===== src/rtl/prime_pkg.sv =====
// Shared constants and FSM encoding for the nth-prime finder and the prime scanner.
package prime_pkg;

  localparam int unsigned DEFAULT_WIDTH     = 11;
  localparam int unsigned DEFAULT_IDX_WIDTH = 8;
  localparam int unsigned PRIME_MAX_VALUE   = 1000;

  typedef enum logic [2:0] {
    sIdle,
    sTest,
    sCheck,
    sMod,
    sNext,
    sDone
  } state_t;

endpackage


===== src/rtl/mod_unit.sv =====
// Iterative restoring shift-subtract remainder; remainder valid with modDone, WIDTH+1 cycles
// after modStart. The divisor is never zero in this design.
module mod_unit
  import prime_pkg::*;
#(
  parameter int unsigned WIDTH = DEFAULT_WIDTH
) (
  input  logic             clk,
  input  logic             rst,
  input  logic             modStart,
  input  logic [WIDTH-1:0] dividend,
  input  logic [WIDTH-1:0] divisor,
  output logic [WIDTH-1:0] remainder,
  output logic             modDone
);

  localparam int unsigned CntW = $clog2(WIDTH + 1);

  logic [WIDTH-1:0] dvd_q;
  logic [WIDTH-1:0] dsr_q;
  logic [WIDTH-1:0] rem_q;
  logic [CntW-1:0]  cnt_q;
  logic             active_q;
  logic [WIDTH:0]   shifted;
  logic [WIDTH-1:0] rem_nx;

  // Partial remainder stays below the divisor, so one extra bit covers the shift.
  always_comb begin
    shifted = {rem_q, dvd_q[WIDTH-1]};
    rem_nx  = shifted[WIDTH-1:0];
    if (shifted >= {1'b0, dsr_q}) begin
      rem_nx = WIDTH'(shifted - {1'b0, dsr_q});
    end
  end

  always_ff @(posedge clk) begin
    if (rst) begin
      dvd_q     <= '0;
      dsr_q     <= '0;
      rem_q     <= '0;
      cnt_q     <= '0;
      active_q  <= 1'b0;
      remainder <= '0;
      modDone   <= 1'b0;
    end else begin
      modDone <= 1'b0;
      if (modStart) begin
        dvd_q    <= dividend;
        dsr_q    <= divisor;
        rem_q    <= '0;
        cnt_q    <= CntW'(WIDTH);
        active_q <= 1'b1;
      end else if (active_q) begin
        dvd_q <= dvd_q << 1;
        rem_q <= rem_nx;
        cnt_q <= cnt_q - CntW'(1);
        if (cnt_q == CntW'(1)) begin
          active_q  <= 1'b0;
          remainder <= rem_nx;
          modDone   <= 1'b1;
        end
      end
    end
  end

endmodule


===== src/rtl/nth_prime_finder.sv =====
// Finds the Nth prime by trial division over odd candidates up to MAX_VALUE.
// Optional prime stream outputs are enabled by defining PRIME_STREAM_EN.
module nth_prime_finder
  import prime_pkg::*;
#(
  parameter int unsigned WIDTH     = DEFAULT_WIDTH,
  parameter int unsigned IDX_WIDTH = DEFAULT_IDX_WIDTH,
  parameter int unsigned MAX_VALUE = PRIME_MAX_VALUE
) (
  input  logic                 clk,
  input  logic                 rst,
  input  logic                 start,
  input  logic [IDX_WIDTH-1:0] nTarget,
  output logic                 busy,
  output logic                 done,
  output logic [WIDTH-1:0]     nthPrime,
  output logic                 notFound,
  output logic [WIDTH-1:0]     candidate,
  output logic [IDX_WIDTH-1:0] primesFound
`ifdef PRIME_STREAM_EN
  ,
  output logic                 primeStrobe,
  output logic [WIDTH-1:0]     primeValue
`endif
);

  localparam logic [WIDTH-1:0] MaxVal = WIDTH'(MAX_VALUE);

  state_t               state;
  logic [IDX_WIDTH-1:0] target;
  logic [WIDTH-1:0]     divisor;
  logic                 mod_start;
  logic [WIDTH-1:0]     remainder;
  logic                 mod_done;
  logic [IDX_WIDTH-1:0] count_inc;
  logic [2*WIDTH-1:0]   div_sq;
  logic [WIDTH-1:0]     next_cand;
  logic                 found_prime;

  mod_unit #(
    .WIDTH(WIDTH)
  ) u_mod (
    .clk      (clk),
    .rst      (rst),
    .modStart (mod_start),
    .dividend (candidate),
    .divisor  (divisor),
    .remainder(remainder),
    .modDone  (mod_done)
  );

  always_comb begin
    count_inc   = primesFound + IDX_WIDTH'(1);
    div_sq      = {{WIDTH{1'b0}}, divisor} * {{WIDTH{1'b0}}, divisor};
    next_cand   = (candidate == WIDTH'(2)) ? WIDTH'(3) : candidate + WIDTH'(2);
    found_prime = ((state == sTest) && (candidate == WIDTH'(2))) ||
                  ((state == sCheck) && (div_sq > {{WIDTH{1'b0}}, candidate}));
  end

  always_ff @(posedge clk) begin
    if (rst) begin
      state       <= sIdle;
      target      <= '0;
      divisor     <= '0;
      mod_start   <= 1'b0;
      busy        <= 1'b0;
      done        <= 1'b0;
      nthPrime    <= '0;
      notFound    <= 1'b0;
      candidate   <= '0;
      primesFound <= '0;
`ifdef PRIME_STREAM_EN
      primeStrobe <= 1'b0;
      primeValue  <= '0;
`endif
    end else begin
      done      <= 1'b0;
      mod_start <= 1'b0;
`ifdef PRIME_STREAM_EN
      primeStrobe <= 1'b0;
`endif
      if (found_prime) begin
        primesFound <= count_inc;
`ifdef PRIME_STREAM_EN
        primeStrobe <= 1'b1;
        primeValue  <= candidate;
`endif
        if (count_inc == target) begin
          nthPrime <= candidate;
          state    <= sDone;
        end else begin
          state <= sNext;
        end
      end else begin
        unique case (state)
          sIdle: begin
            if (start) begin
              target      <= nTarget;
              busy        <= 1'b1;
              nthPrime    <= '0;
              notFound    <= 1'b0;
              primesFound <= '0;
              if (nTarget == '0) begin
                notFound <= 1'b1;
                state    <= sDone;
              end else begin
                candidate <= WIDTH'(2);
                state     <= sTest;
              end
            end
          end
          sTest: begin
            divisor <= WIDTH'(3);
            state   <= sCheck;
          end
          sCheck: begin
            mod_start <= 1'b1;
            state     <= sMod;
          end
          sMod: begin
            if (mod_done) begin
              if (remainder == '0) begin
                state <= sNext;
              end else begin
                divisor <= divisor + WIDTH'(2);
                state   <= sCheck;
              end
            end
          end
          sNext: begin
            if (next_cand > MaxVal) begin
              notFound <= 1'b1;
              nthPrime <= '0;
              state    <= sDone;
            end else begin
              candidate <= next_cand;
              state     <= sTest;
            end
          end
          sDone: begin
            done  <= 1'b1;
            busy  <= 1'b0;
            state <= sIdle;
          end
          default: state <= sIdle;
        endcase
      end
    end
  end

endmodule


===== config.mk =====
export PLATFORM = asap7
export DESIGN_NAME = nth_prime_finder
export DESIGN_NICKNAME = d
export VERILOG_FILES = /design/src/rtl/prime_pkg.sv /design/src/rtl/mod_unit.sv /design/src/rtl/nth_prime_finder.sv
export SDC_FILE = /design/constraint.sdc
export NUM_CORES = 1
export LEC_CHECK = 0
export BUFFER_PORTS_ARGS = -buffer_cell BUFx2_ASAP7_75t_R
export CORE_MARGIN = 1
export CORE_UTILIZATION = 50
export CORNER = TC
export DETAILED_ROUTE_END_ITERATION = 6
export GPL_ROUTABILITY_DRIVEN = 0
export PLACE_DENSITY_LB_ADDON = 0.2
export SLEW_MARGIN = 20
export SYNTH_ARGS = -nofsm -noshare
export SYNTH_HDL_FRONTEND = slang
export SYNTH_SLANG_ARGS = --single-unit

===== constraint.sdc =====
# times in ps, capacitances in fF
create_clock -name clk -period 940 [get_ports clk]
set_clock_uncertainty 10 [all_clocks]
set_input_delay 141 -clock clk [delete_from_list [all_inputs] [get_ports clk]]
set_output_delay 141 -clock clk [all_outputs]
set_load 1 [all_outputs]

==> flow_summary_export.csv, run 1 <==
group,metric,value,unit
run,maxCapViolations,0,
finish,diodes,0,
logic_synthesis,synth_area_leader_cell,"DFFHQNx1",
placement,dp_hpwl,1993,microns
drt,routedWlPerCell,2.057,microns
worst_setup_path,arrival,981,ps
worst_setup_path,path_delay_family,"compound AO/OA/AOI/OAI gates",
finish,layoutNonFillerInstCount,1345,
floorplan,die_w,18.54,microns
worst_setup_path,path_cells,"BUFx3, NOR2x1, XNOR2x2, XNOR2x2, FAx1, XOR2x2, FAx1, INVx1, FAx1, BUFx3, OA22x2, AO221x1, AO21x1, AO21x1, AND2x2, OA33x2, OR3x1, AND3x1, OR5x2, AO21x2, OR3x1, OA211x2",
logic_synthesis,ys_warn_count,1,
logic_synthesis,avgSynthCellArea,0.1186,sq um
worst_setup_path,required,999,ps
timing,finalCritPeriodShare,98.08,%
clock_tree,htreeDepth,3,
drt,wl_m2,1142,microns
timing,max_clock_freq,1085,MHz
finish,finalNetCount,1277,
placement,place_inst,1265,
finish,fillers,1454,
clock_tree,clk_pin_slew,33,ps
worst_setup_path,cp-end-kind,"flip-flop",
pwr,p_sw,219.0,uW
global_routing,grt_pass1_vias,9052,
floorplan,fp.dieH,18.54,microns
timing,drv_slew,0,
hold_path,min-delay-start,"notFound",
worst_setup_path,cp_slowest_cell,"OR5x2",
placement,placed_area,140.0,sq um
timing,setup_viol,0,
drt,m3_length,1377,microns
global_routing,grt_usage,9.423,%
drt,postRouteAntennaNets,0,
worst_setup_path,cp_num_buf_inv,3,
run_status,status,"complete, no violations",
clock_tree,cts_inserted_buffers,9,
placement,port_buffers,43,
hold_path,hp-class,"flip-flop to flip-flop",
logic_synthesis,netlist_instances,1153,
global_routing,grt_max_degree,44,
floorplan,start_util,51.26,%
pwr,power,565.0,uW
timing,tns,0,ps
worst_setup_path,cpPeakStageDelay,74,ps
pwr,power.share.clock,15.3,%
finish,area_growth,8.667,%
worst_setup_path,crit_type,"flip-flop to flip-flop",
drt,dr.pass1.iters,4,
worst_setup_path,critPathLaunchType,"flip-flop",
clock_tree,cts_tree,"built",
logic_synthesis,postSynth.asyncResetShare,0,%
logic_synthesis,synthFlopType,"DFFHQNx1",
drt,num_vias,10200,
floorplan,core,266.8,sq um
pwr,p_leak,0.1604,uW
timing,rsz0062_at_grt,"yes",
logic_synthesis,synth-seq-cells,106,
pwr,p_comb_share,50.6,%
worst_setup_path,cp-startpoint,"divisor[5]",
logic_synthesis,synth.top_cell.area_share,22.60,%
finish,final_util,55.70,%
timing,hold_viol,0,
timing,worst_pin_slew,214.8,ps
floorplan,num_rows,60,
pwr,p_int,345.9,uW
drt,finalWirelength,2766,microns
floorplan,io_pins,44,
finish,final_cell_mix,"INVx1 (143), DFFHQNx1 (106), BUFx3 (84), NAND2x1 (68)",
finish,fin_area,148.6,sq um
drt,drc,0,
logic_synthesis,syn_area,136.8,sq um
timing,maxSlewHeadroom,32.89,%
finish,final_common_cell,"INVx1",
drt,m4_wirelength,205,microns
clock_tree,numClockSinks,106,
drt,avgViaCountPerCell,7.580,
worst_setup_path,path_common_cell,"FAx1",
global_routing,grt_pass1_wl,4366,microns
clock_tree,cts_buffer_depth,2,
pwr,power_frac_seq,34.0,%
pwr,peakVddDrop,5.569,mV
logic_synthesis,syn-num-nets,1210,
clock_tree,cts_root_buffer,"BUFx4",
logic_synthesis,yosys.cell_types.count,47,
clock_tree,insertion_delay,70,ps
worst_setup_path,crit_fanout,16,
pwr,switching_share,38.75,%
global_routing,gr-total-overflow,0,
finish,drive_gt1_share,38.45,%
drt,drt_iter0_drc,286,
logic_synthesis,synth-seq-area-share,22.60,%
floorplan,dieArea,343.7,sq um
worst_setup_path,r2r-start,"divisor[5]",
pwr,cellPowerDensity,3802,mW/mm^2
logic_synthesis,synth_area_leaders,"DFFHQNx1 (23%), XNOR2x2 (7.0%), FAx1 (6.9%), OA211x2 (5.4%), INVx1 (4.6%)",
timing,fin_crit,921.9,ps
==> cells by family after synthesis <==
logic type                 after synthesis  share of synthesized area [%]
buffers and inverters                  233                          9.732
AOI/OAI and AO/OA                      250                          20.93
and+or+nand+nor                        412                          28.09
DFF                                    106                          22.60
xor gates and xnor gates                76                          8.912
adders and majority gates               76                          9.743
==> cell usage after synthesis (all sizes together) (4+ instances only) <==
master    n
MAJ      30
BUF      86
FA       46
OR5       7
AND2     36
NAND3     9
AO22      5
OAI21    12
NOR2     72
XOR2     16
AO21     66
OR3      52
AND3     55
AND5      4
NAND2    68
OA21     33
AOI21    31
INV     147
OA211    63
AO221    12
AND4     23
XNOR2    60
OR4      34
AOI211   11
DFFHQN  106
OR2      49
AO32      5
==> through the flow <==
| stage | hold WS, ps | setup WS, ps |
|---|---|---|
| finish | 56.31 | 18.09 |
| global route | 59.26 | -6.610 |
| CTS | 57.06 | 0.8579 |
| detailed placement | 57.85 | -71.73 |
| global placement | 57.96 | -67.57 |
| floorplan | 56.90 | 0.9286 |
==> state kept, by name, summed over array words and instances, names as in the netlist <==
signal           flops
busy                 1
candidate           11
divisor             11
done                 1
mod_start            1
notFound             1
nthPrime            11
primesFound          8
state                3
target               8
u_mod.active_q       1
u_mod.cnt_q          4
u_mod.dsr_q         11
u_mod.dvd_q         11
u_mod.modDone        1
u_mod.rem_q         11
u_mod.remainder     11
==> layer usage <==
layer | up-vias | share of wire, % | track usage (%)
M7 | - | 0 | 0
M6 | 0 | 0 | 0
M5 | 0 | 1.4 | 1.420
M4 | 43 | 7.4 | 1.353
M3 | 496 | 50 | 18.94
M2 | 5708 | 41 | 24.02
M1 | 3948 | - | -
==> path summary, 6_finish.rpt <==
kind	endpoint	slack, ps	cells past startpoint
worst max-delay path	divisor[9]	18	22
worst max register to register	divisor[9]	18	22
worst min-delay path	notFound	56	2
worst min register to register	notFound	56	2
==> worst min-delay path: cells and delay by family, from the launching register on <==
| kind | cells | cell delay, ps |
|---|---|---|
| compound gates | 1 | 23 |
| buf+inv | 1 | 10 |
| flops | 1 | 52 |
==> cell type report <==
cell class                      instances  area (sq um)  area share [%]
Clock inverter                          5        0.7873          0.5297
Timing Repair Buffer                  140         12.15           8.171
Inverter                              147         6.546           4.405
Sequential cell                       106         30.91           20.80
Clock buffer                           11         1.560           1.050
Multi-Input combinational cell        816         93.18           62.69
Tap cell                              120         3.499           2.354
==> timing repair <==
action / CTS / global route
setup buffers: 13 / 47
resized for setup: 5 / 14
hold buffers: 0 / 0
hold endpoints to repair: 0 / 0
endpoints found under the setup margin: 33 / 32
gates cloned: 0 / 4
pin swaps: 12 / 44
==> power groups by stage <==
stage,clock network [uW],logic [uW],registers (uW)
CTS,87.7,276,192
global route,91.1,299,194
global placement,0,272,198
floorplan,0,265,187
finish,86.7,286,192
detailed placement,0,274,198
No activity file was read; power rests on OpenSTA's default activity.
==> run 2: changes to the inputs <==
BUFFER_PORTS_ARGS = not set   (was -buffer_cell BUFx2_ASAP7_75t_R)
DONT_BUFFER_PORTS = 1   (was not set)
TNS_END_PERCENT = 20   (was not set)
==> run 2 against run 1 <==
Against the previous run:
- global-route usage decreased by 0.21 points
- non-clock buffer count down 47
- sequential share of layout area grew 0.41 points
- core utilization decreased by 1.1 points
- register-to-register slack better by 4 ps
- clock-buffer cell count up 1
- sequential power barely moved
- die area unchanged
- power grew 1.0%
- routed wire length is 2.7% lower
- critical endpoint unchanged
- largest cell class unchanged
- largest power group unchanged
==> flow_summary_export.csv, run 2 (same netlist as run 1, synthesis figures left out) <==
group,metric,value,unit
pwr,p_leak,0.1561,uW
clock_tree,cts_inserted_buffers,9,
finish,drive_gt1_share,36.14,%
clock_tree,cts_tree,"built",
pwr,cellPowerDensity,3915,mW/mm^2
drt,highest_layer,"M5",
worst_setup_path,cpPeakStageDelay,75,ps
worst_setup_path,cp_slowest_cell,"DFFHQNx1",
finish,final_util,54.63,%
run_status,status,"complete, no violations",
global_routing,gr-total-overflow,0,
finish,final_cell_mix,"INVx1 (141), DFFHQNx1 (106), BUFx3 (77), NOR2x1 (67), NAND2x1 (67)",
worst_setup_path,cp-end-kind,"flip-flop",
timing,fin_crit,917.5,ps
run,maxCapViolations,0,
clock_tree,cts_buffer_depth,2,
floorplan,start_util,51.26,%
drt,postRouteAntennaNets,0,
drt,routedWlPerCell,2.076,microns
drt,num_vias,9919,
floorplan,dieArea,343.7,sq um
timing,drv_slew,0,
worst_setup_path,path_common_cell,"FAx1",
worst_setup_path,crit_type,"flip-flop to flip-flop",
drt,dr.pass1.iters,4,
finish,area_growth,6.566,%
finish,final_common_cell,"INVx1",
finish,diodes,0,
timing,setup_viol,0,
timing,setup_slack,22.48,ps
global_routing,grt_usage,9.216,%
hold_path,hp-class,"input pin to flip-flop",
floorplan,num_rows,60,
drt,m4_wirelength,197,microns
floorplan,fp.dieH,18.54,microns
drt,drt_iter0_drc,203,
floorplan,core,266.8,sq um
clock_tree,clk_pin_slew,32,ps
floorplan,die_w,18.54,microns
placement,port_buffers,0,
drt,drc,0,
timing,worst_pin_slew,214.8,ps
finish,finalNetCount,1229,
worst_setup_path,crit_fanout,5,
timing,finalCritPeriodShare,97.61,%
worst_setup_path,arrival,972,ps
placement,dp_hpwl,1954,microns
global_routing,grt_pass1_vias,8836,
pwr,peakVddDrop,3.580,mV
timing,rsz0062_at_grt,"yes",
drt,m3_length,1306,microns
global_routing,grt_max_degree,50,
timing,max_clock_freq,1090,MHz
clock_tree,htreeDepth,3,
timing,maxSlewHeadroom,32.88,%
clock_tree,numClockSinks,106,
clock_tree,cts_root_buffer,"BUFx4",
worst_setup_path,critPathLaunchType,"flip-flop",
worst_setup_path,required,994,ps
drt,finalWirelength,2690,microns
floorplan,io_pins,44,
drt,wl_m2,1129,microns
clock_tree,insertion_delay,69,ps
placement,place_ws,-52.89,ps
global_routing,grt_pass1_wl,4256,microns
clock_tree,postCtsHoldBufs,0,
timing,hold_viol,0,
drt,avgViaCountPerCell,7.654,
-- run 2: stage by stage --
step	TNS, ps	area [sq um]	std cells	total power, uW	hold slack (ps)
6_report	0	145.8	1296	570.7	54.33
5_1_grt	-68.31	145.8	1296	590.2	57.26
4_1_cts	0	140.5	1250	554.5	54.33
3_5_place_dp	-1329	137.2	1225	469.1	60.07
3_3_place_gp	-1141	137.2	1225	468.8	59.32
2_1_floorplan	0	137.2	1153	452.4	56.90
-- run 2: metal layers --
| metal | vias up | track usage [%] |
|---|---|---|
| M1 | 3849 | - |
| M2 | 5565 | 23.17 |
| M3 | 442 | 18.51 |
| M4 | 63 | 1.648 |
| M5 | 0 | 1.444 |
| M6 | 0 | 0 |
| M7 | - | 0 |
-- run 2: final cells by class --
type | count | area (sq um)
fillers | 1478 | 121.1
inverters | 147 | 6.576
flip-flops and latches | 106 | 30.91
multi-input cells | 815 | 93.37
clock buffers | 12 | 1.866
repair buffers | 93 | 9.010
clock inverters | 3 | 0.5249
well taps | 120 | 3.499
-- run 2: what timing repair did --
| item | in CTS | in global routing |
|---|---|---|
| gates resized for setup | 3 | 23 |
| gates cloned | 0 | 3 |
| setup buffers | 10 | 44 |
| endpoints found under the setup margin | 33 | 31 |
| pin swaps | 8 | 42 |
-- run 2: final timing paths --
path	depth (start not counted)	endpoint	slack, ps	from
max	25	divisor[9]	22	divisor[2]
min	1	primesFound[3]	54	rst
max reg2reg	25	divisor[9]	22	divisor[2]
min reg2reg	2	primesFound[3]	59	primesFound[3]
-- run 2: where the power goes --
group | switching (uW) | internal, uW
clock | 47.1 | 41.7
combinational | 143 | 146
sequential | 25.3 | 168
total | 215 | 355
-- run 2: worst max-delay path: cells and delay by family (launching register included) --
family / cells / cell delay (ps)
fa+ha+maj: 5 / 221
compound gates: 7 / 178
xor+xnor: 2 / 70
buf+inv: 5 / 118
simple gates: 6 / 236
flops: 1 / 75
==> run 3: changes to the inputs <==
clock period = 1030 ps   (was 940 ps; I/O delays follow)
==> run 3 against run 2 <==
Against the previous run:
- global-route usage is 0.17 points higher
- power shrank 12%
- routed wire length decreased by 1.5%
- sequential share of layout area rose by 1.2 points
- combinational power fell by 17%
- sequential cell count stayed put
- largest power group unchanged
- fmax shrank 7.8%
- register-to-register slack gained 13 ps
- worst setup slack gained 13 ps
- cell count decreased by 5.2%
- via count decreased by 3.7%
==> flow_summary_export.csv, run 3 (same netlist as run 1, synthesis figures left out) <==
group,metric,value,unit
run_status,status,"complete, no violations",
worst_setup_path,arrival,1041,ps
pwr,p_int,310.0,uW
global_routing,grt_pass1_vias,8743,
floorplan,core,266.8,sq um
floorplan,die_w,18.54,microns
clock_tree,htreeDepth,3,
timing,worst_pin_slew,217.3,ps
placement,place_inst,1204,
drt,postRouteAntennaNets,0,
pwr,power_frac_seq,35.4,%
clock_tree,cts_root_buffer,"BUFx4",
clock_tree,clk_pin_slew,33,ps
finish,multi_input_area,92.55,sq um
global_routing,grt_usage,9.388,%
placement,dp_hpwl,1962,microns
floorplan,num_rows,60,
pwr,p_sw,192.6,uW
finish,diodes,0,
global_routing,gr-total-overflow,0,
global_routing,grt_max_degree,50,
worst_setup_path,crit_type,"flip-flop to flip-flop",
finish,layoutNonFillerInstCount,1229,
timing,setup_viol,0,
pwr,switching_share,38.31,%
drt,finalWirelength,2650,microns
global_routing,grt_pass1_wl,4309,microns
finish,finalNetCount,1161,
timing,drv_slew,0,
worst_setup_path,cp-end-kind,"flip-flop",
clock_tree,postCtsHoldBufs,0,
drt,drc,0,
finish,drive_gt1_share,31.47,%
pwr,power.share.clock,17.0,%
timing,setup_slack,35.21,ps
floorplan,dieArea,343.7,sq um
clock_tree,insertion_delay,71,ps
timing,finalCritPeriodShare,96.58,%
finish,final_common_cell,"INVx1",
pwr,peakVddDrop,3.630,mV
drt,avgViaCountPerCell,7.775,
clock_tree,numClockSinks,106,
drt,dr.pass1.iters,4,
timing,hold_viol,0,
worst_setup_path,crit_fanout,18,
finish,seqCellArea,30.94,sq um
pwr,p_comb_share,47.6,%
worst_setup_path,required,1076,ps
drt,drt_iter0_drc,306,
finish,final_cell_mix,"INVx1 (144), DFFHQNx1 (104), NOR2x1 (71), NAND2x1 (68), AO21x1 (65)",
worst_setup_path,critPathLaunchType,"flip-flop",
worst_setup_path,cp_slowest_cell,"DFFHQNx2",
timing,fin_crit,994.8,ps
floorplan,fp.dieH,18.54,microns
timing,max_clock_freq,1005,MHz
floorplan,start_util,51.26,%
timing,maxSlewHeadroom,32.08,%
pwr,cellPowerDensity,3632,mW/mm^2
timing,rsz0062_at_grt,"no",
worst_setup_path,cpPeakStageDelay,84,ps
clock_tree,cts_buffer_depth,2,
timing,tns,0,ps
worst_setup_path,path_common_cell,"FAx1",
drt,routedWlPerCell,2.156,microns
pwr,p_leak,0.1395,uW
finish,fillers,1438,
clock_tree,cts_tree,"built",
drt,num_vias,9555,
hold_path,hp-class,"flip-flop to flip-flop",
floorplan,io_pins,44,
placement,port_buffers,0,
placement,place_ws,24.37,ps
finish,area_growth,1.173,%
clock_tree,cts_inserted_buffers,9,
run,maxCapViolations,0,
-- run 3: cell types whose count changed in the layout (fill, tap and decap cells not counted), sizes merged --
cell,previous run,this run
BUF,105,37
AND2,37,36
INV,149,151
-- run 3: path summary, 6_finish.rpt --
path,from,endpoint,slack [ps],depth (start not counted)
max reg2reg,divisor[3],nthPrime[6],35,26
min,primesFound[3],primesFound[3],60,2
min reg2reg,primesFound[3],primesFound[3],60,2
max,divisor[3],nthPrime[6],35,26
-- run 3: per-stage QoR --
step           instance area [sq um]  total power [uW]  utilization, %  hold WS, ps
3_3_place_gp                   135.0             422.8           50.61        59.48
6_report                       138.4             502.7           51.86        59.91
4_1_cts                        137.6             504.1           51.56        59.96
3_5_place_dp                   135.0             423.5           50.61        60.60
2_1_floorplan                  136.8             412.3               -        56.90
5_1_grt                        138.4             520.3           51.86        60.96
-- run 3: repair_timing --
item	CTS	global route
setup endpoints to repair	0	22
setup buffers	0	9
resized for setup	0	2
-- run 3: power groups by stage --
| stage | clock network [uW] | logic (uW) | registers [uW] |
|---|---|---|---|
| 2_1_floorplan | 0 | 242 | 171 |
| 3_3_place_gp | 0 | 239 | 184 |
| 4_1_cts | 85.8 | 240 | 178 |
| 3_5_place_dp | 0 | 240 | 184 |
| 5_1_grt | 88.9 | 252 | 180 |
| 6_report | 85.4 | 239 | 178 |
-- run 3: critical path: cells and delay by family, from the launching register on --
kind | cells | cell delay (ps)
fa+ha+maj | 5 | 254
buf+inv | 6 | 175
compound gates | 6 | 118
simple gates | 7 | 256
flops | 1 | 84
xor+xnor | 2 | 70
-- run 3: layout make-up --
| class | count | area share [%] |
|---|---|---|
| clock buffers | 11 | 1.296 |
| repair buffers | 26 | 1.686 |
| inverters | 147 | 4.710 |
| clock inverters | 5 | 0.5374 |
| flip-flops and latches | 106 | 22.36 |
| well taps | 120 | 2.529 |
| multi-input cells | 814 | 66.88 |
-- run 3: metal layers --
metal | track usage [%] | wire [microns] | up-vias
M1 | - | - | 3715
M2 | 24.73 | 1149 | 5346
M3 | 18.16 | 1270 | 442
M4 | 1.603 | 185 | 52
M5 | 1.209 | 44 | 0
M6 | 0 | 0 | 0
M7 | 0 | 0 | -
